### src/rtl/spi_seq.sv
// spi_seq: queues host bytes, strobes each into spi_ctrl, captures replies into an RX FIFO; strobe lands 1 cycle after TX pop.
// Backpressure via tx_ready/rx_valid FIFO flags; issue stalls when RX is full. Busy timeout is built only with SPI_SEQ_TIMEOUT_EN.
module spi_seq_fifo #(
  parameter int DEPTH = 8,
  parameter int WIDTH = 8
) (
  input  logic             clk,
  input  logic             rst,
  input  logic             flush,
  input  logic             push,
  input  logic [WIDTH-1:0] din,
  input  logic             pop,
  output logic [WIDTH-1:0] dout,
  output logic             full,
  output logic             empty
);
  localparam int AW = $clog2(DEPTH);
  localparam logic [AW:0] FULL_CNT = (AW+1)'(DEPTH);

  logic [WIDTH-1:0] mem [DEPTH];
  logic [AW-1:0]    wr_ptr;
  logic [AW-1:0]    rd_ptr;
  logic [AW:0]      count;
  logic             do_push;
  logic             do_pop;

  // A push into a full FIFO is accepted when the head leaves on the same edge.
  assign do_pop  = pop & ~empty;
  assign do_push = push & (~full | do_pop);
  assign full    = (count == FULL_CNT);
  assign empty   = (count == '0);
  assign dout    = mem[rd_ptr];

  always_ff @(posedge clk) begin
    if (do_push) mem[wr_ptr] <= din;
  end

  always_ff @(posedge clk) begin
    if (rst || flush) begin
      wr_ptr <= '0;
      rd_ptr <= '0;
      count  <= '0;
    end else begin
      if (do_push) wr_ptr <= wr_ptr + 1'b1;
      if (do_pop)  rd_ptr <= rd_ptr + 1'b1;
      case ({do_push, do_pop})
        2'b10:   count <= count + 1'b1;
        2'b01:   count <= count - 1'b1;
        default: count <= count;
      endcase
    end
  end
endmodule

module spi_seq #(
  parameter int FIFO_DEPTH = 8,
  parameter int TMO_CYCLES = 131071
) (
  input  logic        clk,
  input  logic        rst,
  input  logic [3:0]  cfg_div,
  input  logic        cfg_cs,
  input  logic        cfg_en,
  input  logic        rx_discard,
  input  logic [7:0]  tx_data,
  input  logic        tx_valid,
  output logic        tx_ready,
  output logic [7:0]  rx_data,
  output logic        rx_valid,
  input  logic        rx_ready,
  output logic        seq_busy,
  output logic        err,
  input  logic        err_clr,
  output logic [15:0] spi_datain,
  input  logic [15:0] spi_dataout,
  output logic        spi_wrh_n
);
  typedef enum logic [1:0] {IDLE, ISSUE, START, WAIT} state_t;

  state_t     state;
  logic [7:0] tx_byte;
  logic [7:0] ctl;
  logic [7:0] tx_head;
  logic       tx_full, tx_empty, rx_full, rx_empty;
  logic       tx_pop, rx_push, tmo_hit, err_q;
  logic       ctrl_busy;
  logic       unused_dout;

  assign ctrl_busy   = spi_dataout[7];
  assign unused_dout = ^spi_dataout[6:0];

  assign tx_ready   = ~tx_full;
  assign rx_valid   = ~rx_empty;
  assign seq_busy   = (state != IDLE) | ~tx_empty;
  assign err        = err_q;
  assign spi_datain = {tx_byte, ctl};

  // RX space is reserved at issue time, so the later capture can never overflow.
  assign tx_pop  = (state == IDLE) & ~tx_empty & cfg_en & ~err_q & (rx_discard | ~rx_full);
  assign rx_push = (state == WAIT) & ~ctrl_busy & ~rx_discard & ~tmo_hit;

  spi_seq_fifo #(.DEPTH(FIFO_DEPTH), .WIDTH(8)) u_tx_fifo (
    .clk   (clk),
    .rst   (rst),
    .flush (tmo_hit),
    .push  (tx_valid & tx_ready),
    .din   (tx_data),
    .pop   (tx_pop),
    .dout  (tx_head),
    .full  (tx_full),
    .empty (tx_empty)
  );

  spi_seq_fifo #(.DEPTH(FIFO_DEPTH), .WIDTH(8)) u_rx_fifo (
    .clk   (clk),
    .rst   (rst),
    .flush (1'b0),
    .push  (rx_push),
    .din   (spi_dataout[15:8]),
    .pop   (rx_valid & rx_ready),
    .dout  (rx_data),
    .full  (rx_full),
    .empty (rx_empty)
  );

`ifdef SPI_SEQ_TIMEOUT_EN
  localparam int CW = $clog2(TMO_CYCLES + 1);
  logic [CW-1:0] tmo_cnt;

  assign tmo_hit = ((state == START) || (state == WAIT)) && (tmo_cnt == CW'(TMO_CYCLES - 1));

  always_ff @(posedge clk) begin
    if (rst) begin
      tmo_cnt <= '0;
      err_q   <= 1'b0;
    end else begin
      if ((state == START) || (state == WAIT)) tmo_cnt <= tmo_cnt + 1'b1;
      else                                     tmo_cnt <= '0;
      if (tmo_hit)      err_q <= 1'b1;
      else if (err_clr) err_q <= 1'b0;
    end
  end
`else
  logic unused_tmo;
  assign tmo_hit    = 1'b0;
  assign err_q      = 1'b0;
  assign unused_tmo = err_clr ^ (TMO_CYCLES == 0);
`endif

  always_ff @(posedge clk) begin
    if (rst) begin
      state     <= IDLE;
      spi_wrh_n <= 1'b1;
      tx_byte   <= 8'h00;
      ctl       <= 8'h00;
    end else begin
      ctl <= {1'b0, cfg_en, cfg_cs, cfg_div};
      case (state)
        IDLE: if (tx_pop) begin
          state     <= ISSUE;
          tx_byte   <= tx_head;
          spi_wrh_n <= 1'b0;
        end
        ISSUE: begin
          state     <= START;
          spi_wrh_n <= 1'b1;
        end
        START: begin
          if (tmo_hit)        state <= IDLE;
          else if (ctrl_busy) state <= WAIT;
        end
        WAIT: if (tmo_hit || !ctrl_busy) state <= IDLE;
        default: state <= IDLE;
      endcase
    end
  end
endmodule

### config.mk
export PLATFORM = ihp-sg13g2
export DESIGN_NAME = spi_seq
export DESIGN_NICKNAME = d
export VERILOG_FILES = /design/src/rtl/spi_seq.sv
export SDC_FILE = /design/constraint.sdc
export NUM_CORES = 1
export LEC_CHECK = 0
export ABC_AREA = 1
export ABC_CLOCK_PERIOD_IN_PS = 1940
export BUFFER_PORTS_ARGS = -buffer_cell sg13g2_buf_1
export CAP_MARGIN = 40
export CORE_ASPECT_RATIO = 0.6
export CORE_MARGIN = 20
export CORE_UTILIZATION = 55
export DETAILED_ROUTE_END_ITERATION = 16
export PLACE_DENSITY = 0.83
export SYNTH_ARGS = -nofsm -noshare
export SYNTH_HDL_FRONTEND = slang
export SYNTH_HIERARCHICAL = 1
export SYNTH_SLANG_ARGS = --single-unit
### constraint.sdc
create_clock -name clk -period 1.94 [get_ports clk]
set_input_delay 0.097 -clock clk [delete_from_list [all_inputs] [get_ports clk]]
set_output_delay 0.097 -clock clk [all_outputs]
set_load 0.005 [all_outputs]
Word-level counts from Yosys, hierarchy flattened
Memory sizes are Yosys's and may differ from the RTL's. A register that Yosys moved wholly into a read port is not among the register bits.
Cells that the tools add are included.
W data, S select, Z words.
{ "op_classes": {"mux": 14, "magnitude_cmp": 0, "n_reduce_logical": 10, "shifts": 0, "eq_ne": 12, "add_sub_neg": 8, "div": 0, "bitwise_logic": 21, "n_mul": 0} }
{ "op_table": {"columns": ["operator", "count"], "rows": [
  ["$pmux W4 S2", 2],
  ["$add A3 B1 Y3 const B", 4],
  ["$and A1 B1 Y1", 11],
  ["$add A4 B1 Y4 const B", 2],
  ["$eq A2 B2 Y1 const B", 4],
  ["$eq A4 B4 Y1 const B", 2],
  ["$logic_not A4 Y1", 2],
  ["$pmux W2 S4", 1],
  ["$reduce_bool A2 Y1", 4],
  ["$sub A4 B1 Y4 const B", 2],
  ["$eq A2 B1 Y1 const B", 3],
  ["$mux W2", 3],
  ["$mux W3", 2],
  ["$not A1 Y1", 6],
  ["$mux W1", 5],
  ["$ne A2 B2 Y1 const B", 2],
  ["$or A1 B1 Y1", 4],
  ["$reduce_and A2 Y1", 2],
  ["$reduce_and A3 Y1", 1],
  ["$logic_not A2 Y1", 1],
  ["$ne A2 B1 Y1 const B", 1],
  ["$pmux W1 S2", 1]
]} }
{ "totals": {"register_bits": 31, "latchBits": 0, "out_inout_bits": 29, "wordCells": 77, "ramBits": 128, "romBits": 0, "n_memories": 2} }
{ "memory_table": {"columns": ["name", "words", "width", "rd", "rd_ports_with_merged_regs", "wr", "line_no", "source"], "rows": [
  ["u_rx_fifo.mem", 8, 8, 1, 1, 1, "20", "logic [WIDTH-1:0] mem [DEPTH];"],
  ["u_tx_fifo.mem", 8, 8, 1, 1, 1, "20", null]
]} }

Longest topological paths before layout
Gate-level depths: netlist (run 1).
{ "depth": {"ltp_word": 10, "ltp_mapped": 15, "depth_no_buf": 14} }

Modules after synthesis
The synthesis (run 1) kept the hierarchy.
{ "by_module_without_submodules": {"columns": ["mod", "n_inst", "cells_each", "area_per_inst_um2", "seq_area_each_um2"], "rows": [
  ["spi_seq_fifo (u_tx_fifo)", 1, 426, 6796.1, 3772.1],
  ["spi_seq_fifo (u_rx_fifo)", 1, 426, 6787.1, 3772.1],
  ["spi_seq", 1, 104, 1640.2, 832.8]
]} }

Worst setup path before layout (run 1)
OpenSTA, ideal clock, no wires.
{ "synth_path": {"path_kind": "reg-to-reg", "from": "register u_tx_fifo.count[0]", "to": "memory u_tx_fifo.mem[4][6]", "path_stages_with_launch": 15, "setup_time_ns": 0.126, "setup_slack_ns": 0.470, "arrival_ns": 1.344, "path_cell_list": "dfrbpq_1 nor2_2 nand2_2 inv_1 nor2_1 nand3_1 buf_4 inv_1 inv_1 a21oi_2 nand2b_2 nor3_2 buf_8 nand2_1 o21ai_1"} }
{ "synth_between": {"elab_chain_cells": 10, "word_cells_on_any_way": 13} }
{ "synth_lines": {"columns": ["item", "line_no", "source"], "rows": [
  ["start, declared", "23", "logic [AW:0] count;"],
  ["start signal, assigned", "47", "2'b10: count <= count + 1'b1;"],
  ["start signal, assigned", "48", "2'b01: count <= count - 1'b1;"],
  ["start signal, assigned", "49", "default: count <= count;"],
  ["$logic_not A4 Y1", "31", "assign empty = (count == '0);"],
  ["named net tx_empty", "84", "logic tx_full, tx_empty, rx_full, rx_empty;"],
  ["$not A1 Y1", "99", "assign tx_pop = (state == IDLE) & ~tx_empty & cfg_en & ~err_q & (rx_discard | ~rx_full);"],
  ["$and A1 B1 Y1 (3 in series)", "99", null],
  ["named net tx_pop", "85", "logic tx_pop, rx_push, tmo_hit, err_q;"],
  ["$and A1 B1 Y1", "28", "assign do_pop = pop & ~empty;"],
  ["$or A1 B1 Y1", "29", "assign do_push = push & (~full | do_pop);"],
  ["$and A1 B1 Y1", "29", null],
  ["$mux W1", "35", "if (do_push) mem[wr_ptr] <= din;"],
  ["$mux W1 (not written as such)", "35", null],
  ["end, declared", "20", null]
]} }
The timed path passes the listed nets, and every way through them passes these cells.

Worst setup path in the final report (run 1)
{ "layout_path": {"from": "register u_tx_fifo.count[0]", "to": "memory u_tx_fifo.mem[2][3]"} }
The elaborated chain is that of the path after synthesis.

==> summary.md, run 1 <==
Summed over all nets, wire length on Metal3 after detailed routing comes to 13400 um. Setup violations remaining at the end of the flow were counted as 0. In this run the cell area measured after placement is 0.0168 sq mm. The count of endpoints failing hold in the final timing report was 0. Multi-input combinational cell area: 0.00548 sq mm. For hold timing, the worst endpoint is tx_byte[0]. The worst-case IR drop observed on VDD is 0.00981 V. STA classifies the critical path endpoint as a register.

Entering global routing, the biggest net connects 17 pins. The height of the die is 169 um, and the share of cells above drive strength 1 is 9.80%. The number of max-fanout violations in the final report was 1; the number of instances in the synthesized netlist was 956. After routing the design area is 0.0188 sq mm.

The tools report the largest clock skew in the final design as 14.5 ps. The worst register-to-register path begins at u_tx_fifo/count[0]. The number of antenna diodes in the final layout is 0. At the worst endpoint, the arrival time is 2080 ps. Timing would allow up to 0.545 GHz. For this block, the initial DRC count from the detailed router was 303. Clock tree synthesis selected as its root buffer the cell buf_8. The via density per instance came out at 5.37.

The checks that failed: max-fanout violations. Pin placement for this block handled 65 I/O pins. Once the clock tree was built, the resizer swapped 0 gates to a different size. The count of maximum capacitance violations is 0, and the number of well taps is 0. Number of warnings printed during yosys synthesis: 5.

The flow ran to the end, but the final reports show violations. At the pin with the least slew margin, the transition time is 387 ps. The synthesis-to-finish area growth was 23.3%; the clock sink count was 171. The logs give 0.0430 sq mm for the area enclosed by the die boundary and 380 ps for the source-to-sink clock delay at the later pin of the worst-skew pair.

The tools report the destination of the worst register-to-register timing path as u_tx_fifo/mem[2][3]. The number of antenna violations at the first check in global routing is 0. Ranked by instance count, the synthesized netlist is headed by dfrbpq_1 (171), o21ai_1 (140), nand2_1 (138). The floorplan has 33 rows.

Along the worst path, the maximum fanout reaches 8. Counting the buffers created by CTS gives 49. For this run, design rule violations remaining after detail routing come to 0.

The via count of the first global-routing pass is 7050, and the maximum root-to-sink buffer count is 3. The sequential fraction of the synthesis area came out at 55.0%. Global routing consumed, over all layers together, 8.75% of the routing resources. Tracing the worst setup path back leads to its startpoint at u_tx_fifo/count[0]. Global routing finished with a remaining overflow of 0. The mapped netlist covers 0.0152 sq mm. The max-slew violation total from the final report was 0; the worst endpoint required time was 2180 ps. Buffers placed on the I/O ports in this run total 53. The cell depth of the worst hold path is 4, and the Metal2 wire length is 14100 um. The ratio of total power to cell area is 486 mW/mm^2, and the synthesized area divided by synthesized cell count is 15.9 sq um. The tools report the number of nets at the end of the flow as 1313.

The layout has 1168 filler cells. The die outline width came out at 255 um. Routability-driven placement finished with a final weighted congestion of 0.480. The run gives 0.0268 sq mm as the core box area. CTS clock-pin slew for the worst setup and hold paths: 30 ps. Leading area contributor after synthesis: dfrbpq_1. The worst pin sits at a relative slew slack of 84.6%.

Across the whole layout, storage elements account for 0.00838 sq mm. For the worst flop-to-flop path, the logic depth is 13. Dividing the final minimum period by the clock period gives 94.5%. The first global-routing pass estimated 44500 um of wire.

The type of the setup path with the least slack is reg2reg. The worst setup path is launched from a register. The run gives 0 ps as the aggregate negative setup slack.

The half-perimeter wire length of the detailed placement result is 20800 um. Post-route antenna net violation count: 0. For the total routed wirelength, the log shows 28100 um.

TritonCTS built the clock tree. Setup repair after global routing could not meet its margin everywhere. The routed design could run at a clock period as short as 1830 ps. CTS built an H-tree with a depth of 5. After detailed routing, the Metal4 layer carries 577 um of wire. The fraction of synthesized cell area taken by the top area cell type was 55.0%. The synthesized flop and latch total was 171; the starting utilization of the core area was 56.9%. The worst hold path begins at rst.

The worst reg-to-reg setup slack is 110 ps, and the via total after detailed routing is 6911. The run gives 633 nW as the static power due to leakage. The first detailed-routing pass ran for 5 iterations. Yosys attributes the largest share of cell area to dfrbpq_1 (55%), o21ai_1 (8.3%), nand2_1 (6.6%).

Hold timing on the final database bottoms out at a slack of 13.8 ps. After detailed routing, the average wire length per cell comes to 21.8 um. In the synthesized netlist the dominant register cell turns out to be dfrbpq_1. The path class of the tightest hold or removal check is in2reg. Yosys instantiated no cell more often than dfrbpq_1.

Synthesis instantiated 30 different standard cells from the library.
-- worst max-delay path, stage by stage (launching register included) --
cell and delay (ps):
dfrbpq_1 270, nor2_2 60, nand2_2 50, inv_1 90, nor2_1 120, nand3_1 110, inv_1 80, inv_1 50
a21oi_2 120, nand2b_2 140, nor3_2 270, buf_1 220, nor2_1 60, a21oi_1 70
-- kinds of logic after synthesis --
kind of cell | Yosys count | synth area share (%)
xor+xnor | 6 | 0.572
compound gates | 282 | 17.4
other cells | 4 | 0.191
simple gates | 316 | 18.1
buf+inv | 177 | 8.77
flops | 171 | 55.0
-- repair_timing --
item                       in CTS  in global routing
hold buffers                   23                  0
setup buffers                   0                  2
setup endpoints to repair       0                  3
hold endpoints to repair       55                  0
-- per-stage QoR --
step | worst slack (ps) | util (%) | cells | total power, W
after floorplan | 470 | - | 1128 | 0.00534
after global placement | 264 | 62.8 | 1201 | 0.00547
after detailed placement | 214 | 62.8 | 1201 | 0.00549
final | 106 | 70.1 | 1286 | 0.00913
after CTS | 144 | 70.0 | 1284 | 0.00913
after global routing | -51.9 | 70.1 | 1286 | 0.00937
-- area by class of cell --
| cell class | instances | area share, % |
|---|---|---|
| Clock buffer | 49 | 8.01 |
| Clock inverter | 11 | 0.319 |
| Inverter | 129 | 3.83 |
| Multi-Input combinational cell | 604 | 29.2 |
| Sequential cell | 171 | 44.6 |
| Tie cell | 176 | 6.80 |
| Timing Repair Buffer | 146 | 7.21 |
-- power by group --
part	total, W	switching (W)	internal [W]
logic	0.000502	0.000293	0.000210
registers	0.00499	0.0000624	0.00493
clock network	0.00363	0.00117	0.00246
-- sequential cells by signal, summed over array words and instances, names as in the netlist, named ones only --
| register | count |
|---|---|
| u_rx_fifo/mem | 64 |
| u_tx_fifo/mem | 64 |
| tx_byte | 8 |
| ctl | 6 |
| u_rx_fifo/count | 4 |
| u_tx_fifo/count | 4 |
| u_rx_fifo/rd_ptr | 3 |
| u_rx_fifo/wr_ptr | 3 |
| u_tx_fifo/rd_ptr | 3 |
| u_tx_fifo/wr_ptr | 3 |
| state | 2 |
| spi_wrh_n | 1 |
-- layout by cell type (no fill, tap or decap) --
master,n
dfrbpq_1,171
buf_16,16
a22oi_1,32
nor2_2,8
tielo,5
a21oi_2,4
a21oi_1,105
nand2b_1,16
nor2b_2,10
inv_4,2
inv_2,3
nor2_1,65
nor4_2,2
o21ai_1,140
xnor2_1,6
nand2b_2,2
a221oi_1,1
nand4_1,1
nand3b_1,8
nor3_2,12
buf_1,116
inv_1,135
nand3_1,5
buf_2,2
nor2b_1,10
tiehi,171
nand2_1,138
nor3_1,12
buf_8,38
nand2_2,27
dlygate4sd3_1,23
-- worst max path at each step --
stage | to | slack, ps | cells past startpoint
finish | u_tx_fifo/mem[2][3] | 110 | 13
global route | u_tx_fifo/mem[6][3] | -50 | 13
CTS | u_tx_fifo/mem[4][3] | 140 | 13
detailed placement | u_tx_fifo/mem[4][1] | 210 | 13
global placement | u_tx_fifo/mem[1][0] | 260 | 13
floorplan | u_tx_fifo/mem[4][6] | 470 | 14
-- routing by layer --
metal / track usage [%] / vias to the layer above / part of all wire [%]
Metal5: 0 / - / 0
Metal4: 0.0615 / 0 / 2.1
Metal3: 15.2 / 121 / 48
Metal2: 20.2 / 3060 / 50
Metal1: - / 3730 / -
Note: power is estimated with default switching activity, not from simulation.
==> run 2: changes to the inputs <==
Settings changed: CORE_MARGIN 20 to 18, CORE_UTILIZATION 55 to 50, PLACE_DENSITY 0.83 to 0.77.
==> run 2 against run 1 <==
The flow still finishes with violations (max-fanout violations). Fmax rose by 6.4%. Final cell count increased by 0.16%. Hold slack improved by 3.2 ps. Sequential share of layout area increased by 0.060 points. Flip-flop and latch count stayed put. Critical path depth is the same. Count of clock-buffer cells in the layout unchanged. Combinational power is 1% higher.
==> summary.md, run 2 (synthesized netlist as in run 1, its figures left out) <==
The via total after detailed routing came out at 6957 (was 6911). The worst endpoint required time came out at 2180 ps (about the same). The CTS clock-pin slew for the worst setup and hold paths came out at 30 ps (about the same). The worst min-delay path startpoint was rst (unchanged). The share of cells above drive strength 1 works out to 9.70% (was 9.80%). The maximum root-to-sink buffer count is 3 (unchanged), and the count of port buffers added during placement is 53 (unchanged). The type of origin of the critical path was a register (unchanged). The type of destination of the critical path was a register (unchanged). Failing checks: max-fanout violations (unchanged).

The tools report the count of routing violations after the opening detailed-route iteration as 302 (was 303). Die outline width: 261 um (was 255 um). Type of the setup path with the least slack: reg2reg (unchanged).

The tools report the part of the total power dissipated in sequential elements as 54.7% (about the same). The number of well taps was 0 (unchanged). The clock root buffer master was buf_8 (unchanged). The longest individual stage delay on the worst path works out to 260 ps (was 270 ps). Biggest regs: u_rx_fifo/mem: 64 flops, u_tx_fifo/mem: 64 flops, tx_byte: 8 flops (unchanged). Ratio of total power to cell area: 487 mW/mm^2 (was 486 mW/mm^2). Setup repair after global routing left no endpoint under its margin.

The worst slew margin relative to its limit was 85.7% (was 84.6%); the synthesis-to-finish area growth was 23.1% (was 23.3%). Startpoint of the most critical setup path: u_tx_fifo/count[0] (unchanged). Data arrival time of the critical path: 1960 ps (was 2080 ps). The tools report the starting utilization of the core area as 51.2% (was 56.9%). For the post-place instance area, the log shows 0.0168 sq mm (about the same).

The run gives 0 (unchanged) as the count of endpoints failing hold in the final timing report. The flow ran to the end, but the final reports show violations. For the total of cells resized after clock tree synthesis, the log shows 0 (unchanged). The logic gate share of total power is 5.6% (was 5.5%). The number of cell instances on the worst register-to-register path is 13 (unchanged). Worst min-delay path endpoint: state[0] (was tx_byte[0]). The run gives 0.0297 sq mm (was 0.0268 sq mm) as the core box area. The number of remaining DRC errors is 0 (unchanged), and the placement row count is 35 (was 33). The overall power consumption came out at 0.00913 W (about the same). Most frequent cells in the layout: dfrbpq_1 (171), tiehi (171), o21ai_1 (140) (unchanged).

The via density per instance is 5.40 (was 5.37), and the max-slew violation total from the final report is 0 (unchanged). The number of buffers added by the clock tree synthesis step is 49 (unchanged). The total net switching power is 0.00153 W (was 0.00152 W), and the first-pass GRT wire length is 45800 um (was 44500 um). The largest vdd supply drop came out at 0.00903 V (was 0.00981 V). For the slack of the critical path, the log shows 217 ps (was 106 ps). TritonCTS built the clock tree.

Destination of the worst register-to-register timing path: u_tx_fifo/mem[2][7] (was u_tx_fifo/mem[2][3]). The largest fanout on the critical path works out to 8 (unchanged). Remaining global-route overflow: 0 (unchanged). The worst flop-to-flop path startpoint is u_tx_fifo/count[0] (unchanged).

The logs give 0 (unchanged) for the count of maximum capacitance violations and 28800 um (was 28100 um) for the total routed wirelength. Number of buffers and inverters on the critical path: 4 (unchanged). The worst setup slack after placement came out at 225 ps (was 214 ps). The path class of the lowest-slack min-delay path was in2reg (unchanged). The pin count of the biggest net entering global routing was 17 (unchanged); the aggregate negative setup slack was 0 ps (unchanged). The run gives 0.00760 W (about the same) as the internal power consumption.

Most common cell type on the critical path: inv_1 (unchanged). The worst-margin pin slew was 359 ps (was 387 ps); the maximum level of the CTS H-tree was 5 (unchanged). The highest clock rate was 0.580 GHz (was 0.545 GHz). The overall track demand over capacity in global routing was 8.69% (was 8.75%); the half-perimeter wire length of the detailed placement result was 21600 um (was 20800 um). For the area enclosed by the die boundary, the log shows 0.0447 sq mm (was 0.0430 sq mm). The final estimated routing congestion in global placement is 0.496 (was 0.480). Series of cell instances along the critical path: nor2_2 -> nand2_2 -> inv_1 -> nor2_1 -> nand3_1 -> inv_1 -> inv_1 -> a21oi_2 -> nand2b_2 -> nor3_2 -> buf_1 -> nor2_1 -> a21oi_1 (unchanged). The detail-routed net length per standard cell was 22.3 um (was 21.8 um).

For the design area, the log shows 0.0187 sq mm (was 0.0188 sq mm). The run gives 0 (unchanged) as the post-route antenna net violation count. The worst reg-to-reg setup slack was 220 ps (was 110 ps). For the largest clock skew in the final design, the log shows 8.14 ps (was 14.5 ps). The top-level port count is 65 (unchanged), and the number of antenna cells inserted is 0 (unchanged).

The final clock period utilization by the worst path came out at 88.8% (was 94.5%). The run gives 370 ps (was 380 ps) as the source-to-sink clock delay at the later pin of the worst-skew pair. The height of the die was 171 um (was 169 um); the static power due to leakage was 800 nW (was 633 nW). The cell depth of the worst hold path works out to 4 (unchanged).

Master of the slowest instance on the critical path: dfrbpq_1 (unchanged). The clock network fraction of design power was 39.8% (about the same); the number of setup violations in the final report was 0 (unchanged). The minimum clock period after layout works out to 1720 ps (was 1830 ps). The kind of cell with the highest combined delay on the critical path is simple AND/OR/NAND/NOR gates (unchanged). Number of antenna violations at the first check in global routing: 0 (unchanged). The tools report the clock sink count as 171 (unchanged).

The run gives 7283 (was 7050) as the via count of the first global-routing pass. The number of nets at the end of the flow was 1315 (was 1313); the number of max-fanout violations in the final report was 1 (unchanged). The net switching share of the total power was 16.7% (about the same); the count of TritonRoute iterations in the first routing pass was 5 (unchanged).
run 2: changes by cell type in the layout (fill, tap and decap cells not counted), sizes merged:
| cell | before | now |
|---|---|---|
| buf | 172 | 175 |
| dlygate4sd3 | 23 | 22 |
run 2: tightest hold or removal path: cells and delay by family:
| family | cells | cell delay [ps] |
|---|---|---|
| and+or+nand+nor | 1 | 50 |
| buffers and inverters | 2 | 150 |
| AOI/OAI and AO/OA | 1 | 50 |
run 2: area by class of cell:
class	count	area [sq um]
sequential	171	8380
clock buffer	49	1500
timing repair buffer	148	1330
multi-input combinational	604	5480
tie	176	1280
clock inverter	11	59.9
inverter	129	719
fill	1502	11000
run 2: stage by stage:
stage          util, %  cells  hold slack [ps]
2_1_floorplan        -   1128              187
3_3_place_gp      56.5   1203              245
4_1_cts           63.0   1285             4.57
5_1_grt           63.1   1288             2.97
6_report          63.1   1288             17.0
3_5_place_dp      56.5   1203              247
run 2: repair_timing:
| action | in CTS | in global routing |
|---|---|---|
| hold buffers | 22 | 0 |
| setup endpoints to repair | 0 | 1 |
| setup buffers | 0 | 3 |
| endpoints found under the hold margin | 54 | 0 |
run 2: routing by layer:
layer	routed length [um]	global-route usage, %	vias up	share of wire, %
Metal3	14100	15.4	156	49
Metal5	34	0	-	0.12
Metal1	-	-	3721	-
Metal2	13900	19.9	3078	48
Metal4	731	0	2	2.5
run 2: worst max path at each step:
stage	endpoint	cells past startpoint	slack [ps]
2_1_floorplan	u_tx_fifo/mem[4][6]	14	470
3_3_place_gp	u_tx_fifo/mem[6][1]	13	310
3_5_place_dp	u_tx_fifo/mem[6][4]	13	220
4_1_cts	u_tx_fifo/mem[6][4]	13	220
5_1_grt	u_tx_fifo/mem[2][7]	13	20
6_report	u_tx_fifo/mem[2][7]	13	220
run 2: power by group through the flow:
| stage | Combinational [W] | Sequential [W] | Clock, W |
|---|---|---|---|
| floorplan | 0.000329 | 0.00501 | 0 |
| global placement | 0.000449 | 0.00502 | 0 |
| detailed placement | 0.000463 | 0.00503 | 0 |
| CTS | 0.000498 | 0.00499 | 0.00366 |
| global route | 0.000571 | 0.00500 | 0.00382 |
| finish | 0.000507 | 0.00499 | 0.00363 |
==> run 3: changes to the inputs <==
Settings changed: ABC_CLOCK_PERIOD_IN_PS 1940 to 2200, CTS_CLUSTER_DIAMETER from default to 150, REMOVE_ABC_BUFFERS from default to 1.
Clock period 1.94 ns to 2.2 ns, I/O delays scaled along.
==> run 3 against run 2 <==
The run still ends with max-fanout violations unresolved. Global-route usage decreased by 0.75 points. Clock power is 12% lower. Critical path type is now reg2out. Final cell count shrank 0.47%. Largest power group unchanged. Clock skew shrank 0.79 ps. Non-clock buffer count shrank 6. Count of clock-buffer cells in the layout stayed put.
==> summary.md, run 3 (synthesized netlist as in run 1, its figures left out) <==
The remaining global-route overflow was 0 (unchanged). For the clock network fraction of design power, the log shows 39.9% (was 39.8%). The total of cells resized after clock tree synthesis was 0 (unchanged); the worst endpoint required time was 2090 ps (was 2180 ps). The tools report the overall track demand over capacity in global routing as 7.93% (was 8.69%). Clock root buffer master: buf_8 (unchanged). The largest vdd supply drop is 0.0150 V (was 0.00903 V), and the total net switching power is 0.00133 W (was 0.00153 W). The run gives 5 (unchanged) as the maximum level of the CTS H-tree.

The largest fanout on the critical path works out to 8 (unchanged). The count of TritonRoute iterations in the first routing pass is 4 (was 5), and the via count of the first global-routing pass is 6958 (was 7283). The run gives 0 (unchanged) as the post-route antenna net violation count. The run gives 62.8% (was 63.1%) as the utilization after layout.

The type of destination of the critical path was an output pin (was a register). The die outline width is 261 um (unchanged), and the number of antenna violations at the first check in global routing is 0 (unchanged). The number of cell instances on the worst register-to-register path works out to 13 (unchanged). The maximum root-to-sink buffer count was 3 (unchanged); the ratio of total power to cell area was 430 mW/mm^2 (was 487 mW/mm^2).

Number of well taps: 0 (unchanged). The number of setup violations in the final report was 0 (unchanged); the highest clock rate was 0.595 GHz. The run gives 6740 (was 6957) as the via total after detailed routing. The worst hold-check slack was 45.2 ps (was 17.0 ps). Failing checks: max-fanout violations (unchanged).

The count of port buffers added during placement is 53 (unchanged). The worst flop-to-flop path startpoint was u_tx_fifo/count[0] (unchanged). The static power due to leakage was 794 nW (was 800 nW).

The minimum clock period after layout was 1680 ps. For the data arrival time of the critical path, the log shows 1570 ps (was 1960 ps). The tools report the destination of the worst register-to-register timing path as u_tx_fifo/mem[4][1] (was u_tx_fifo/mem[2][7]).

The first-pass GRT wire length came out at 42600 um (was 45800 um). CTS clock-pin slew for the worst setup and hold paths: 30 ps (about the same). The clock sink count was 171 (unchanged). The tools report the number of remaining DRC errors as 0 (unchanged). The logs give 360 ps (was 370 ps) for the source-to-sink clock delay at the later pin of the worst-skew pair and 35 (unchanged) for the placement row count. The height of the die works out to 171 um (unchanged). The path class of the lowest-slack min-delay path is in2reg (unchanged).

The run gives 0.00670 W (was 0.00760 W) as the internal power consumption. The count of maximum capacitance violations is 0 (unchanged). The share of cells above drive strength 1 is 9.28% (was 9.70%).

Worst min-delay path startpoint: rst (unchanged). The logs give 0.0187 sq mm (about the same) for the design area and 1 (unchanged) for the number of max-fanout violations in the final report. The core box area is 0.0297 sq mm (unchanged). The worst-margin pin slew works out to 361 ps (was 359 ps).

The tools report the filler cell count as 1549 (was 1502). Type of the setup path with the least slack: reg2out (was reg2reg). The number of antenna cells inserted is 0 (unchanged), and the synthesis-to-finish area growth is 22.5% (was 23.1%). The pin count of the biggest net entering global routing was 17 (unchanged).

The type of origin of the critical path is a register (unchanged). The run gives 65 (unchanged) as the top-level port count. The area enclosed by the die boundary came out at 0.0447 sq mm (unchanged). Worst min-delay path endpoint: state[0] (unchanged).

The logic gate share of total power was 5.4% (was 5.6%). Biggest regs: u_rx_fifo/mem: 64 flops, u_tx_fifo/mem: 64 flops, tx_byte: 8 flops (unchanged). Setup repair after global routing left no endpoint under its margin. The tools report the half-perimeter wire length of the detailed placement result as 19800 um (was 21600 um). For the largest clock skew in the final design, the log shows 7.35 ps (was 8.14 ps).

The cell depth of the worst hold path works out to 4 (unchanged). In the finished design, the share of the clock period the worst path needs comes to 76.4%. Final estimated routing congestion in global placement: 0.487 (was 0.496).

The part of the total power dissipated in sequential elements is 54.7% (about the same), and the total routed wirelength is 26500 um (was 28800 um). The post-place instance area was 0.0167 sq mm (was 0.0168 sq mm). Net switching share of the total power: 16.5% (was 16.7%). The starting utilization of the core area came out at 51.2% (unchanged). The tools report the max-slew violation total from the final report as 0 (unchanged). The run gives 1309 (was 1315) as the number of nets at the end of the flow. TritonCTS built the clock tree. Most frequent cells in the layout: dfrbpq_1 (171), tiehi (171), o21ai_1 (140) (unchanged).

The logs give 0 (unchanged) for the count of endpoints failing hold in the final timing report and 0 ps (unchanged) for the aggregate negative setup slack. The worst reg-to-reg setup slack came out at 520 ps (was 220 ps). The count of buffers added by post-CTS timing repair for setup was 0 (unchanged). Detail-routed net length per standard cell: 20.7 um (was 22.3 um). The flow ran to the end, but the final reports show violations.

The tools report the count of routing violations after the opening detailed-route iteration as 264 (was 302). The via density per instance works out to 5.26 (was 5.40). Number of buffers added by the clock tree synthesis step: 49 (unchanged).

The tools report the worst slew margin relative to its limit as 85.6% (was 85.7%).
-- run 3: cell count changes in the layout (fill, tap and decap cells not counted) --
cell	delta
buf_8	-3
buf_2	-3
-- run 3: power groups by stage --
stage	Clock [W]	Sequential (W)	Combinational (W)
floorplan	0	0.00442	0.000277
global placement	0	0.00443	0.000387
detailed placement	0	0.00443	0.000399
CTS	0.00325	0.00439	0.000427
global route	0.00339	0.00440	0.000491
finish	0.00320	0.00439	0.000430
-- run 3: critical path: stages (launching register included) --
cell and delay [ps]:
dfrbpq_1 270, buf_1 220, buf_1 180, buf_1 190
a21oi_1 100, a22oi_1 90, a22oi_1 70, buf_1 90
-- run 3: stage by stage --
step                power [W]  std cells  worst slack [ps]
detailed placement    0.00483       1200               512
finish                0.00803       1282               520
CTS                   0.00807       1282               514
global placement      0.00481       1200               556
floorplan             0.00469       1080               436
global route          0.00828       1282               341
-- run 3: how the worst max path moves through the flow --
stage / slack, ps / end / depth (start not counted)
5_1_grt: 340 / u_tx_fifo/mem[6][7] / 13
4_1_cts: 510 / u_tx_fifo/mem[4][1] / 13
3_3_place_gp: 560 / u_tx_fifo/mem[4][1] / 13
3_5_place_dp: 510 / u_tx_fifo/mem[4][1] / 13
2_1_floorplan: 440 / u_tx_fifo/mem[4][0] / 12
6_report: 520 / rx_data[2] / 7
-- run 3: what timing repair did --
| item | 4_1_cts | 5_1_grt |
|---|---|---|
| endpoints found under the hold margin | 54 | 0 |
| endpoints found under the setup margin | 0 | 0 |
| hold buffers | 22 | 0 |
-- run 3: layout make-up --
| cell class | count | area [sq um] | area share [%] |
|---|---|---|---|
| Clock inverter | 11 | 59.9 | 0.321 |
| Clock buffer | 49 | 1500 | 8.07 |
| Inverter | 129 | 719 | 3.85 |
| Timing Repair Buffer | 142 | 1230 | 6.60 |
| Sequential cell | 171 | 8380 | 44.9 |
| Multi-Input combinational cell | 604 | 5480 | 29.4 |
| Tie cell | 176 | 1280 | 6.85 |
-- run 3: per-layer routing --
layer / global-route usage, % / share of wire (%) / wire length [um] / vias up
Metal5: 0 / 0 / 0 / -
Metal4: 0.0200 / 1.7 / 441 / 0
Metal3: 13.6 / 48 / 12600 / 98
Metal2: 18.8 / 51 / 13500 / 2928
Metal1: - / - / - / 3714
